[config.mk]
export PLATFORM = ihp-sg13g2
export DESIGN_NAME = lsu_ctrl
export DESIGN_NICKNAME = d
export VERILOG_FILES = /design/src/rtl/lsu_ctrl.sv
export SDC_FILE = /design/constraint.sdc
export NUM_CORES = 1
export LEC_CHECK = 0
export BUFFER_PORTS_ARGS = -buffer_cell sg13g2_buf_2
export CORE_MARGIN = 25
export CORE_UTILIZATION = 30
export DETAILED_ROUTE_END_ITERATION = 10
export REMOVE_ABC_BUFFERS = 1
export SYNTH_ARGS = -nofsm -noshare
export SYNTH_HDL_FRONTEND = slang
export SYNTH_SLANG_ARGS = --single-unit
[constraint.sdc]
create_clock -name clk -period 2.1 [get_ports clk]
set_input_delay 0.105 -clock clk [delete_from_list [all_inputs] [get_ports clk]]
set_output_delay 0.105 -clock clk [all_outputs]
set_load 0.05 [all_outputs]
[src/rtl/lsu_ctrl.sv]
// lsu_ctrl: single-outstanding load/store initiator; aligned 2 cycles to rsp, fault 1, split size+1 (LSU_MISALIGN_SPLIT_EN).
// Backpressure: req_ready only in IDLE; the response is held in RESP until rsp_ready.
module lsu_ctrl #(
   parameter int MEM_BYTES = 1024
) (
   input  logic        clk,
   input  logic        rst,
   input  logic        req_valid,
   output logic        req_ready,
   input  logic        req_we,
   input  logic [2:0]  req_funct3,
   input  logic [31:0] req_addr,
   input  logic [31:0] req_wdata,
   output logic        rsp_valid,
   input  logic        rsp_ready,
   output logic [31:0] rsp_rdata,
   output logic        rsp_err,
   output logic [1:0]  rsp_cause,
   output logic        mem_read,
   output logic        mem_write,
   output logic [2:0]  mem_funct3,
   output logic [31:0] mem_addr,
   output logic [31:0] mem_wdata,
   input  logic [31:0] mem_rdata
);
   typedef enum logic [1:0] {IDLE = 2'd0, ACCESS = 2'd1, RESP = 2'd2} state_t;
   localparam logic [32:0] MEM_LIMIT = 33'(MEM_BYTES);

   state_t      state, state_nx;
   logic        we_q;
   logic [2:0]  f3_q;
   logic [31:0] addr_q, wdata_q, data_q;
   logic [1:0]  cause_q;
   logic        accept, illegal, out_of_range, misaligned, last_beat;
   logic [2:0]  size;
   logic [32:0] last_byte;
   logic [1:0]  cause_nx;

   assign accept = req_valid && (state == IDLE);

   always_comb begin
      case (req_funct3[1:0])
         2'b01:   size = 3'd2;
         2'b10:   size = 3'd4;
         default: size = 3'd1;
      endcase
      illegal = req_we ? (req_funct3 > 3'd2)
                       : (req_funct3 == 3'b011 || req_funct3[2:1] == 2'b11);
      // 33-bit sum so addresses near 2^32 cannot wrap back into range
      last_byte    = {1'b0, req_addr} + {30'd0, size} - 33'd1;
      out_of_range = last_byte >= MEM_LIMIT;
      misaligned   = (req_funct3[1:0] == 2'b01 && req_addr[0]) ||
                     (req_funct3[1:0] == 2'b10 && req_addr[1:0] != 2'b00);
      cause_nx = 2'd0;
      if (illegal)
         cause_nx = 2'd3;
      else if (out_of_range)
         cause_nx = 2'd2;
`ifndef LSU_MISALIGN_SPLIT_EN
      else if (misaligned)
         cause_nx = 2'd1;
`endif
   end

`ifdef LSU_MISALIGN_SPLIT_EN
   logic        split_q;
   logic [1:0]  cnt, last_idx;
   logic [31:0] asm_nx;

   assign last_idx  = (f3_q[1:0] == 2'b10) ? 2'd3 : ((f3_q[1:0] == 2'b01) ? 2'd1 : 2'd0);
   assign last_beat = !split_q || (cnt == last_idx);

   always_comb begin
      asm_nx = data_q;
      asm_nx[{cnt, 3'b000} +: 8] = mem_rdata[7:0];
   end

   always_ff @(posedge clk or posedge rst) begin
      if (rst) begin
         split_q <= 1'b0;
         cnt     <= 2'd0;
      end else if (accept) begin
         split_q <= misaligned && !illegal && !out_of_range;
         cnt     <= 2'd0;
      end else if (state == ACCESS && split_q) begin
         cnt <= cnt + 2'd1;
      end
   end
`else
   assign last_beat = 1'b1;
`endif

   always_ff @(posedge clk or posedge rst) begin
      if (rst) begin
         state   <= IDLE;
         we_q    <= 1'b0;
         f3_q    <= 3'd0;
         addr_q  <= 32'd0;
         wdata_q <= 32'd0;
         data_q  <= 32'd0;
         cause_q <= 2'd0;
      end else begin
         state <= state_nx;
         if (accept) begin
            we_q    <= req_we;
            f3_q    <= req_funct3;
            addr_q  <= req_addr;
            wdata_q <= req_wdata;
            data_q  <= 32'd0;
            cause_q <= cause_nx;
         end else if (state == ACCESS && !we_q) begin
`ifdef LSU_MISALIGN_SPLIT_EN
            if (!split_q)
               data_q <= mem_rdata;
            else if (last_beat && f3_q == 3'b001)
               data_q <= {{16{asm_nx[15]}}, asm_nx[15:0]};
            else
               data_q <= asm_nx;
`else
            data_q <= mem_rdata;
`endif
         end
      end
   end

   always_comb begin
      state_nx = state;
      case (state)
         IDLE:    if (accept) state_nx = (cause_nx != 2'd0) ? RESP : ACCESS;
         ACCESS:  if (last_beat) state_nx = RESP;
         RESP:    if (rsp_ready) state_nx = IDLE;
         default: state_nx = IDLE;
      endcase
   end

   always_comb begin
      req_ready  = (state == IDLE);
      rsp_valid  = (state == RESP);
      rsp_rdata  = rsp_valid ? data_q : 32'd0;
      rsp_cause  = rsp_valid ? cause_q : 2'd0;
      rsp_err    = rsp_valid && (cause_q != 2'd0);
      mem_read   = 1'b0;
      mem_write  = 1'b0;
      mem_funct3 = 3'd0;
      mem_addr   = 32'd0;
      mem_wdata  = 32'd0;
      if (state == ACCESS) begin
         mem_read   = !we_q;
         mem_write  = we_q;
         mem_funct3 = f3_q;
         mem_addr   = addr_q;
         mem_wdata  = wdata_q;
`ifdef LSU_MISALIGN_SPLIT_EN
         if (split_q) begin
            mem_funct3 = we_q ? 3'b000 : 3'b100;
            mem_addr   = addr_q + {30'd0, cnt};
            mem_wdata  = {24'd0, wdata_q[{cnt, 3'b000} +: 8]};
         end
`endif
      end
   end
endmodule

# ---- Word-level counts from Yosys, hierarchy flattened
# Index checks and enable logic that the tools add are counted.
dict set report totals {
  ff_bits 104
  wordCells 51
}
dict set report classes {
  n_addsub 2
  magnitude_cmp 2
  eq_ne 8
  muxes 18
  reduce_logical 14
}
# cell count
set op_table {}
lappend op_table {{32-bit two-way mux} 5}
lappend op_table {{32-bit by 3-bit adder with 33-bit output} 1}
lappend op_table {{33-bit by 11-bit >= comparator with 1-bit output (second input constant)} 1}
lappend op_table {{33-bit by 1-bit subtractor with 33-bit output (second input constant)} 1}
lappend op_table {{2-bit two-way mux} 6}
lappend op_table {{2-bit nonzero test} 4}
lappend op_table {{2-bit == test (second input constant)} 3}
lappend op_table {{2-bit one-hot mux with 3 select lines} 1}
lappend op_table {{3-bit one-hot mux with 2 select lines} 1}
lappend op_table {{1-bit logical AND} 5}
lappend op_table {{2-bit by 1-bit == test with 1-bit output (second input constant)} 2}
lappend op_table {{1-bit two-way mux} 4}
lappend op_table {{2-bit by 1-bit inequality test with 1-bit output (second input constant)} 2}
lappend op_table {{3-bit by 2-bit == test with 1-bit output (second input constant)} 1}
lappend op_table {{3-bit by 2-bit > comparator with 1-bit output (second input constant)} 1}
lappend op_table {{3-bit two-way mux} 1}
lappend op_table {{2-bit logical NOT} 1}
lappend op_table {{1-bit logical OR} 2}
lappend op_table {{2-bit AND reduction} 1}
lappend op_table {{1-bit logical NOT} 1}

# ---- Longest topological paths before layout
# Gate-level depths: netlist of run 1.
dict set report logic_depth {
  ltp_word 11
  mapped_depth 10
  ltp_nobuf 8
}

# ---- Least setup slack after synthesis of run 1
# OpenSTA, ideal clock, no wires.
dict set report synth_timing {
  path_type {input port to flip-flop}
  start {input port req_addr[15]}
  end {register state[0]}
  setup_time_ns 0.119
  arrival_time_ns 1.446
  t_required_ns 1.981
  slack_ns 0.535
  path_stages 9
  path_buffers 1
  path_cell_list {buf_1 -> and4_1 -> nand4_1 -> a221oi_1 -> mux2_1 -> nor4_1 -> nand4_1 -> nor3_1 -> and3_1}
}
dict set report synth_between {
  elab_chain_cells 9
}
# element line_no
set synth_lines {}
lappend synth_lines {{start, declared} 12} ;# input logic [31:0] req_addr,
lappend synth_lines {{32-bit by 3-bit adder with 33-bit output} 50} ;# last_byte = {1'b0, req_addr} + {30'd0, size} - 33'd1;
lappend synth_lines {{33-bit by 1-bit subtractor with 33-bit output} 50}
lappend synth_lines {{33-bit by 11-bit >= comparator with 1-bit output} 51} ;# out_of_range = last_byte >= MEM_LIMIT;
lappend synth_lines {{2-bit two-way mux} 57} ;# else if (out_of_range)
lappend synth_lines {{2-bit two-way mux} 55} ;# if (illegal)
lappend synth_lines {{2-bit nonzero test} 129} ;# IDLE: if (accept) state_nx = (cause_nx != 2'd0) ? RESP : ACCESS;
lappend synth_lines {{2-bit two-way mux (2 in a row)} 129}
lappend synth_lines {{2-bit one-hot mux with 3 select lines} 128} ;# case (state)
lappend synth_lines {{end signal, assigned} 103} ;# state <= state_nx;
lappend synth_lines {{end, declared} 29} ;# state_t state, state_nx;
# Every way passes these cells. The select of a mux whose other input is x is not followed.
# A chain may end at the register's enable or synchronous reset.

# ---- Worst setup path in the final report of run 1
dict set report layout_timing {
  start {input port req_addr[22]}
  end {register state[0]}
}
# Same word-level chain as after synthesis.

==> results of run 1 <==
==> synthesized netlist by cell type (10+ instances only) <==
library cell / count
sg13g2_a21oi_1: 11
sg13g2_a22oi_1: 42
sg13g2_and2_1: 110
sg13g2_buf_1: 39
sg13g2_dfrbpq_1: 104
sg13g2_inv_1: 50
sg13g2_mux2_1: 64
sg13g2_nand2_1: 31
sg13g2_nand3_1: 15
sg13g2_nand4_1: 16
sg13g2_nor2_1: 18
sg13g2_nor3_1: 10
sg13g2_o21ai_1: 30
==> kinds of logic after synthesis <==
logic type             share of synthesized area, %
AO/OA/AOI/OAI                                  9.57
XOR/XNOR                                      0.691
buffers and inverters                          7.55
flip-flops                                     48.5
multiplexers                                   11.2
AND/OR/NAND/NOR                                22.5
==> repair_timing <==
action / CTS / global route
endpoints found under the setup margin: 0 / 0
hold buffers: 64 / 2
hold endpoints to repair: 64 / 2
==> worst reg2reg max path: cells and delay by family, from the launching register on <==
kind	cells	stage delay, ns
AO/OA/AOI/OAI	1	0.11
flip-flops	1	0.23
buffers and inverters	4	0.60
AND/OR/NAND/NOR	2	0.45
==> per-stage QoR <==
stage	hold WS (ns)	setup slack, ns
after floorplan	0.227	-1.49
after global placement	0.276	0.321
after detailed placement	0.278	0.233
after CTS	0.00103	0.330
after global routing	0.000839	0.176
final	0.0181	0.332
==> layout make-up <==
type / count / area share [%]
timing repair buffer: 349 / 24.6
inverter: 50 / 1.90
sequential: 104 / 35.6
multi-input combinational: 418 / 32.3
clock buffer: 17 / 5.24
clock inverter: 8 / 0.304
==> state kept, by name (all words and copies together) (netlist names) <==
name and flops:
addr_q 32, we_q 1, data_q 32, wdata_q 32
f3_q 3, cause_q 2, state 2
==> routing by layer <==
layer / GRT usage (%) / up-vias / routed length, um / part of all wire (%)
Metal2: 17.1 / 2616 / 15300 / 51
Metal4: 0 / 2 / 854 / 2.8
Metal3: 11.8 / 153 / 14100 / 47
Metal1: - / 2855 / - / -
Metal5: 0 / - / 6 / 0.020
==> report_power, final <==
| part | switching (uW) | internal (uW) |
|---|---|---|
| Combinational | 294 | 340 |
| Clock | 599 | 1150 |
| Sequential | 92.9 | 3030 |
==> path summary, 6_finish.rpt <==
| path | slack [ns] | cells past startpoint | from | to |
|---|---|---|---|---|
| worst max-delay path | 0.33 | 10 | req_addr[22] | state[0] |
| worst min-delay path | 0.02 | 2 | req_funct3[2] | f3_q[2] |
| worst max register to register | 0.61 | 7 | state[0] | data_q[17] |
| worst min register to register | 0.28 | 2 | addr_q[27] | addr_q[27] |
| max in group asynchronous | 1.29 | 5 | rst | addr_q[1] |
| min in group asynchronous | 0.15 | 2 | rst | data_q[1] |
==> qor.json, run 1 <==
{
  "run_status": {
    "run_status": "complete, but fails checks",
    "violations": "fanout limit"
  },
  "critical_path": {
    "cp.arrival_ns": 1.95,
    "cp_startpoint_kind": "input pin",
    "crit_path_top_delay_cell": "sg13g2_dlygate4sd3_1",
    "critical-path-top-delay-family": "simple AND/OR/NAND/NOR gates",
    "crit_buf_inv": 3,
    "worst-endpoint-required_ns": 2.28,
    "worst_path_most_repeated_cell": "sg13g2_nand4_1",
    "timing.critical_path.to_type": "flop",
    "classification_of_the_worst_setup_path": "input pin to flop",
    "crit_path_cell_trace": "dlygate4sd3_1, buf_2, buf_1, and4_1, nand4_1, a221oi_1, mux2_1, nand4_1, nor3_1, and3_1",
    "critical_path.max_stage_delay_ns": 0.34,
    "top_fanout_value_on_the_critical_path": 7
  },
  "die": {
    "die_y_um": 237,
    "die-width_um": 237,
    "rows": 49,
    "floorplan.io_pins": 210,
    "floorplan.die_area_um2": 56200,
    "tapcell.inserted": 0,
    "core_area_um2": 34600,
    "initial_core_util_pct": 30.4
  },
  "sta": {
    "tightestPinTransition_ns": 0.307,
    "report.final.hold_viol_count": 0,
    "maxSlewViolCount": 0,
    "maxClockFrequency_mhz": 566,
    "finalCritPeriodShare_pct": 84.2,
    "timing.final.crit_period_ns": 1.77,
    "timing.clock.skew_ns": 0.00839,
    "grt_setup_unrepaired": "no",
    "setup_viol": 0,
    "fin_setup_tns_ns": 0,
    "fanout_violations": 1,
    "max-slew-margin-rel_pct": 87.8
  },
  "placed_design": {
    "port-buffer-count": 209,
    "placed_area_um2": 12400,
    "globalplace.congestion": 0.577,
    "detailed_place_hpwl_mm": 23.9,
    "dp_cells": 855
  },
  "clock_tree": {
    "largest_buffer_count_on_any_clock_path": 2,
    "root_buffer": "sg13g2_buf_8",
    "cts.sinks": 104,
    "cts-htree-levels": 4,
    "postCtsResizedCells": 0,
    "postCtsSetupRepairBufs": 0,
    "cts_tree": "built",
    "clk_pin_slew_worst_paths_ns": 0.03,
    "cts_made_buffers": 17,
    "worst_skew_pair.late_latency_ns": 0.30
  },
  "yosys": {
    "ys_types": 35,
    "synth_top_area_share_pct": 48.5,
    "postSynthCellCount": 625,
    "ys_dominant_reg_cell": "sg13g2_dfrbpq_1",
    "mappedNetlistArea_um2": 10500,
    "post_synthesis_average_cell_area_um2": 16.8,
    "synth_seq_area_share_pct": 48.5,
    "synth_top_area_cell": "sg13g2_dfrbpq_1",
    "synthesis.yosys.warnings": 1,
    "postSynthRegisterBits": 104,
    "yosys-top-cells-area": "sg13g2_dfrbpq_1 (48%), sg13g2_mux2_1 (11%), sg13g2_and2_1 (9.5%)"
  },
  "final_layout": {
    "layout.core_utilization_pct": 41.4,
    "multi_input_comb_area_um2": 4620,
    "insertedDiodeCount": 0,
    "post-route-cell-area_um2": 14300,
    "layoutNonFillerInstCount": 946,
    "area_growth_pct": 36.1,
    "final_net_count": 1044,
    "layout_common_cells": "sg13g2_buf_2 (210), sg13g2_and2_1 (110), sg13g2_dfrbpq_1 (104)",
    "layout-drive-gt1-share_pct": 24.7,
    "final.fill_count": 2141,
    "ff_latch_area_um2": 5090,
    "layout_commonest_cell": "sg13g2_buf_2"
  },
  "pwr": {
    "total_power_uw": 5510,
    "power.leakage_uw": 1.37,
    "worst_ir_drop_vdd_v": 0.00646,
    "power_density_nw_per_um2": 385
  },
  "route": {
    "drt_wl_total_mm": 30.3,
    "drcViolationCount": 0,
    "avgViaCountPerCell": 5.95,
    "detail_route.wl_per_cell_um": 32.0,
    "postRouteAntennaNets": 0,
    "drt_pre_antenna_iters": 5,
    "via_count": 5626,
    "first_iter_violations": 360
  },
  "hold_path": {
    "hold_path.class": "input pin to flop"
  },
  "global_route": {
    "grt_overflow": 0,
    "grt_util_all_layers_pct": 7.09,
    "grt_pass1_vias": 5873,
    "pin_count_of_the_biggest_net_entering_global_routing": 17,
    "grt_first_pass_wirelength_mm": 44.4,
    "grt_antenna_before_repair": 0
  },
  "flow_run": {
    "max_cap_violations": 0
  }
}
No activity file was read; power rests on OpenSTA's default activity.
==> inputs of run 2 (changes only) <==
clock period = 1.45 ns   (was 2.1 ns; I/O delays follow)
==> qor.json, run 2 (synthesis gave the netlist of run 1 again) <==
{
  "final_layout": {
    "final_net_count": 1156,
    "area_growth_pct": 45.9,
    "layoutNonFillerInstCount": 1058,
    "layout_common_cells": "sg13g2_buf_2 (219), sg13g2_buf_1 (157), sg13g2_and2_1 (110)",
    "layout.core_utilization_pct": 44.3,
    "final.fill_count": 2090,
    "layout_top_registers": "addr_q (32), data_q (32), wdata_q (32)",
    "layout_commonest_cell": "sg13g2_buf_2",
    "layout-drive-gt1-share_pct": 24.8,
    "multi_input_comb_area_um2": 4660,
    "ff_latch_area_um2": 5100,
    "insertedDiodeCount": 0
  },
  "clock_tree": {
    "cts_made_buffers": 17,
    "clk_pin_slew_worst_paths_ns": 0.03,
    "cts.sinks": 104,
    "cts_tree": "built",
    "cts-htree-levels": 4,
    "root_buffer": "sg13g2_buf_8",
    "worst_skew_pair.late_latency_ns": 0.30,
    "largest_buffer_count_on_any_clock_path": 2
  },
  "critical_path": {
    "crit_path_top_delay_cell": "sg13g2_a221oi_1",
    "crit_buf_inv": 2,
    "cp_startpoint_kind": "input pin",
    "critical_path.max_stage_delay_ns": 0.22,
    "cp.arrival_ns": 1.53,
    "classification_of_the_worst_setup_path": "input pin to flop",
    "worst-endpoint-required_ns": 1.63,
    "critical-path-top-delay-family": "simple AND/OR/NAND/NOR gates",
    "top_fanout_value_on_the_critical_path": 5,
    "crit_path_cell_trace": "buf_2, nand3b_1, mux2_2, a221oi_1, mux2_1, nor4_2, nand4_1, nor3_2, buf_2, and3_1",
    "timing.critical_path.to_type": "flop",
    "worst_path_most_repeated_cell": "sg13g2_buf_2"
  },
  "flow_run": {
    "max_cap_violations": 0
  },
  "pwr": {
    "power.leakage_uw": 1.32,
    "power_density_nw_per_um2": 525,
    "worst_ir_drop_vdd_v": 0.0125
  },
  "sta": {
    "report.final.hold_viol_count": 0,
    "max-slew-margin-rel_pct": 85.9,
    "fin_setup_tns_ns": 0,
    "maxClockFrequency_mhz": 740,
    "maxSlewViolCount": 0,
    "timing.final.crit_period_ns": 1.35,
    "tightestPinTransition_ns": 0.354,
    "setup_viol": 0,
    "timing.clock.skew_ns": 0.00738,
    "fanout_violations": 1,
    "setup_slack_ns": 0.0987,
    "finalCritPeriodShare_pct": 93.2
  },
  "placed_design": {
    "port-buffer-count": 209,
    "detailed_place_hpwl_mm": 24.7,
    "place_worst_setup_slack_ns": -0.240,
    "dp_cells": 959,
    "globalplace.congestion": 0.573
  },
  "global_route": {
    "pin_count_of_the_biggest_net_entering_global_routing": 17,
    "grt_overflow": 0,
    "grt_antenna_before_repair": 0,
    "grt_first_pass_wirelength_mm": 45.3,
    "grt_util_all_layers_pct": 7.20,
    "grt_pass1_vias": 6315
  },
  "route": {
    "wl_metal4_um": 426,
    "postRouteAntennaNets": 0,
    "avgViaCountPerCell": 5.55,
    "via_count": 5869,
    "detail_route.wirelength.metal2_mm": 16.0,
    "drt_wl_total_mm": 31.0,
    "drcViolationCount": 0,
    "first_iter_violations": 309,
    "detail_route.wl_per_cell_um": 29.3,
    "drt_pre_antenna_iters": 4,
    "detailroute.wirelength.metal3_mm": 14.6
  },
  "die": {
    "rows": 49,
    "die-width_um": 237,
    "floorplan.io_pins": 210,
    "tapcell.inserted": 0,
    "floorplan.die_area_um2": 56200,
    "core_area_um2": 34600,
    "initial_core_util_pct": 30.4,
    "die_y_um": 237
  },
  "run_status": {
    "violations": "fanout limit",
    "run_status": "complete, but fails checks"
  },
  "hold_path": {
    "hold_path.class": "input pin to flop"
  }
}
## run 2: changes by cell type in the layout (fill, tap and decap cells not counted), sizes merged
cell and change:
buf +107, dlygate4sd3 +5
## run 2: routing by layer
layer | up-vias | global-route usage, % | share of wire, %
Metal5 | - | 0 | 0
Metal4 | 0 | 0 | 1.4
Metal3 | 68 | 12.3 | 47
Metal2 | 2715 | 17.0 | 52
Metal1 | 3086 | - | -
## run 2: power breakdown
part           switching (uW)  total (uW)  internal (uW)
clock network             860        2530           1670
registers                 132        4520           4380
logic                     454         997            543
## run 2: cell type report
| cell class | instances | share of cell area, % |
|---|---|---|
| clock buffer | 17 | 4.89 |
| clock inverter | 8 | 0.284 |
| inverter | 50 | 1.78 |
| multi-input combinational | 418 | 30.4 |
| sequential | 104 | 33.2 |
| timing repair buffer | 461 | 29.4 |
## run 2: repair_timing
item / in CTS / in global routing
setup buffers: 0 / 3
setup endpoints to repair: 38 / 55
gates resized for setup: 7 / 20
hold buffers: 70 / 1
hold endpoints to repair: 70 / 1
pin swaps: 0 / 8
## run 2: path summary, 6_finish.rpt
path / from / end / slack (ns) / cells after the start
setup reg to reg: state[0] / wdata_q[14] / 0.23 / 5
max in group asynchronous: rst / wdata_q[12] / 0.90 / 5
hold / removal: req_addr[4] / addr_q[4] / 0.04 / 3
min in group asynchronous: rst / addr_q[30] / 0.09 / 3
setup / recovery: req_funct3[0] / state[0] / 0.1 / 10
hold reg to reg: addr_q[20] / addr_q[20] / 0.28 / 2
## run 2: through the flow
step           hold slack [ns]  total power, uW  instance area (um2)
2_1_floorplan            0.195             5060                 9990
3_3_place_gp             0.263             5390                13200
3_5_place_dp             0.263             5410                13200
4_1_cts               0.000307             8080                15200
5_1_grt                 0.0173             8320                15300
6_report                0.0382             8040                15300
## run 2: worst min-delay path, cell delays in order
cell and delay [ns]:
sg13g2_buf_2 0.06, sg13g2_buf_1 0.06, sg13g2_mux2_1 0.10
==> inputs of run 3 (changes only) <==
PLACE_DENSITY = 0.57   (was not set)
==> qor.json, run 3 (synthesis gave the netlist of run 1 again) <==
{
  "global_route": {
    "grt_overflow": 0,
    "grt_first_pass_wirelength_mm": 45.4,
    "grt_antenna_before_repair": 0,
    "grt_pass1_vias": 6339,
    "pin_count_of_the_biggest_net_entering_global_routing": 17,
    "grt_util_all_layers_pct": 7.22
  },
  "final_layout": {
    "layoutNonFillerInstCount": 1053,
    "layout-drive-gt1-share_pct": 27.2,
    "layout_top_registers": "addr_q (32), data_q (32), wdata_q (32)",
    "area_growth_pct": 48.0,
    "final_net_count": 1151,
    "post-route-cell-area_um2": 15600,
    "layout_common_cells": "sg13g2_buf_2 (221), sg13g2_buf_1 (133), sg13g2_and2_1 (106)",
    "layout_commonest_cell": "sg13g2_buf_2",
    "insertedDiodeCount": 0
  },
  "pwr": {
    "power_density_nw_per_um2": 517,
    "comb_power_share_pct": 12.4,
    "cellInternalPower_uw": 6600,
    "power.net_switching_uw": 1450,
    "power_frac_seq_pct": 56.1,
    "power.switching_fraction_pct": 18.0,
    "power.leakage_uw": 1.30,
    "worst_ir_drop_vdd_v": 0.0144,
    "clockPowerShare_pct": 31.5,
    "total_power_uw": 8050
  },
  "route": {
    "via_count": 5973,
    "avgViaCountPerCell": 5.67,
    "first_iter_violations": 321,
    "detail_route.wl_per_cell_um": 29.9,
    "drt_pre_antenna_iters": 4,
    "drt_wl_total_mm": 31.5,
    "postRouteAntennaNets": 0,
    "drcViolationCount": 0
  },
  "clock_tree": {
    "worst_skew_pair.late_latency_ns": 0.31,
    "root_buffer": "sg13g2_buf_8",
    "cts.sinks": 104,
    "cts_tree": "built",
    "largest_buffer_count_on_any_clock_path": 2,
    "cts_made_buffers": 17,
    "clk_pin_slew_worst_paths_ns": 0.03,
    "cts-htree-levels": 4
  },
  "die": {
    "initial_core_util_pct": 30.4,
    "die-width_um": 237,
    "rows": 49,
    "floorplan.die_area_um2": 56200,
    "die_y_um": 237,
    "core_area_um2": 34600,
    "tapcell.inserted": 0,
    "floorplan.io_pins": 210
  },
  "sta": {
    "report.final.hold_viol_count": 0,
    "maxClockFrequency_mhz": 730,
    "setup_viol": 0,
    "fin_setup_tns_ns": 0,
    "fanout_violations": 1,
    "tightestPinTransition_ns": 0.359,
    "timing.final.crit_period_ns": 1.37,
    "finalCritPeriodShare_pct": 94.4,
    "max-slew-margin-rel_pct": 85.7,
    "maxSlewViolCount": 0,
    "timing.clock.skew_ns": 0.0151
  },
  "critical_path": {
    "cp.arrival_ns": 1.56,
    "worst-r2r-cell-count": 5,
    "crit_path_cell_trace": "buf_4, nor2b_2, a22oi_1, a221oi_1, mux2_1, nor4_2, nand4_1, nor3_2, buf_2, and3_1",
    "worst-endpoint-required_ns": 1.64,
    "r2r-end": "wdata_q[15]",
    "rrSetupSlack_ns": 0.14,
    "classification_of_the_worst_setup_path": "input pin to flop",
    "reg2reg_from": "state[0]",
    "crit_path_top_delay_cell": "sg13g2_a221oi_1",
    "cp_startpoint_kind": "input pin",
    "timing.critical_path.to_type": "flop",
    "top_fanout_value_on_the_critical_path": 5,
    "critical_path.max_stage_delay_ns": 0.28
  },
  "hold_path": {
    "min-delay-start": "rsp_ready",
    "timing.hold.worst_path_depth": 3,
    "hold_path.class": "input pin to flop",
    "worst_hold_path.endpoint": "state[1]"
  },
  "placed_design": {
    "detailed_place_hpwl_mm": 24.8,
    "port-buffer-count": 209,
    "dp_cells": 952,
    "placed_area_um2": 13200,
    "globalplace.congestion": 0.577
  },
  "run_status": {
    "violations": "fanout limit",
    "run_status": "complete, but fails checks"
  },
  "flow_run": {
    "max_cap_violations": 0
  }
}
run 3: worst max path at each step:
stage	start	end	slack, ns	cells after the start
after floorplan	state[0]	data_q[0]	-2.14	5
after global placement	req_funct3[0]	state[0]	-0.20	10
after detailed placement	req_funct3[0]	state[0]	-0.28	10
after CTS	state[0]	mem_addr[28]	-0.002	6
after global routing	state[0]	mem_wdata[5]	-0.01	7
final	req_funct3[0]	state[0]	0.08	10
run 3: cell type report:
| class | instances | area [um2] |
|---|---|---|
| repair buffers | 456 | 4730 |
| clock inverters | 8 | 43.5 |
| multi-input cells | 418 | 4660 |
| fillers | 2103 | 19000 |
| flip-flops and latches | 104 | 5100 |
| inverters | 50 | 272 |
| clock buffers | 17 | 749 |
run 3: what timing repair did:
item	CTS	global route
endpoints found under the setup margin	54	95
resized for setup	22	41
pin swaps	0	10
setup buffers	0	6
hold endpoints to repair	67	3
hold buffers	67	3
run 3: metal layers:
layer   part of all wire (%)  up-vias  global-route usage [%]  wire length, um
Metal1                     -     3073                       -                -
Metal2                    51     2782                    17.0            16000
Metal3                    47      118                    12.3            14800
Metal4                   2.2        0                  0.0470              685
Metal5                     0        -                       0                0
run 3: power by group through the flow:
stage          combinational (uW)  clock (uW)  sequential [uW]
4_1_cts                       975        2590             4520
5_1_grt                      1080        2710             4550
3_5_place_dp                  855           0             4560
3_3_place_gp                  846           0             4550
6_report                      995        2540             4520
2_1_floorplan                 539           0             4520
run 3: worst max-delay path, delay by kind of cell:
family                 cells  cell delay, ns
AOI/OAI and AO/OA          2            0.45
buffers and inverters      2            0.19
muxes                      1            0.22
and+or+nand+nor            5            0.60
run 3: through the flow:
step / util [%] / setup slack [ns] / hold WS [ns]
floorplan: - / -2.14 / 0.195
global placement: 38.2 / -0.205 / 0.263
detailed placement: 38.2 / -0.276 / 0.264
CTS: 43.9 / -0.00218 / 0.00491
global route: 45.0 / -0.0119 / 0.0400
finish: 45.0 / 0.0807 / 0.0325
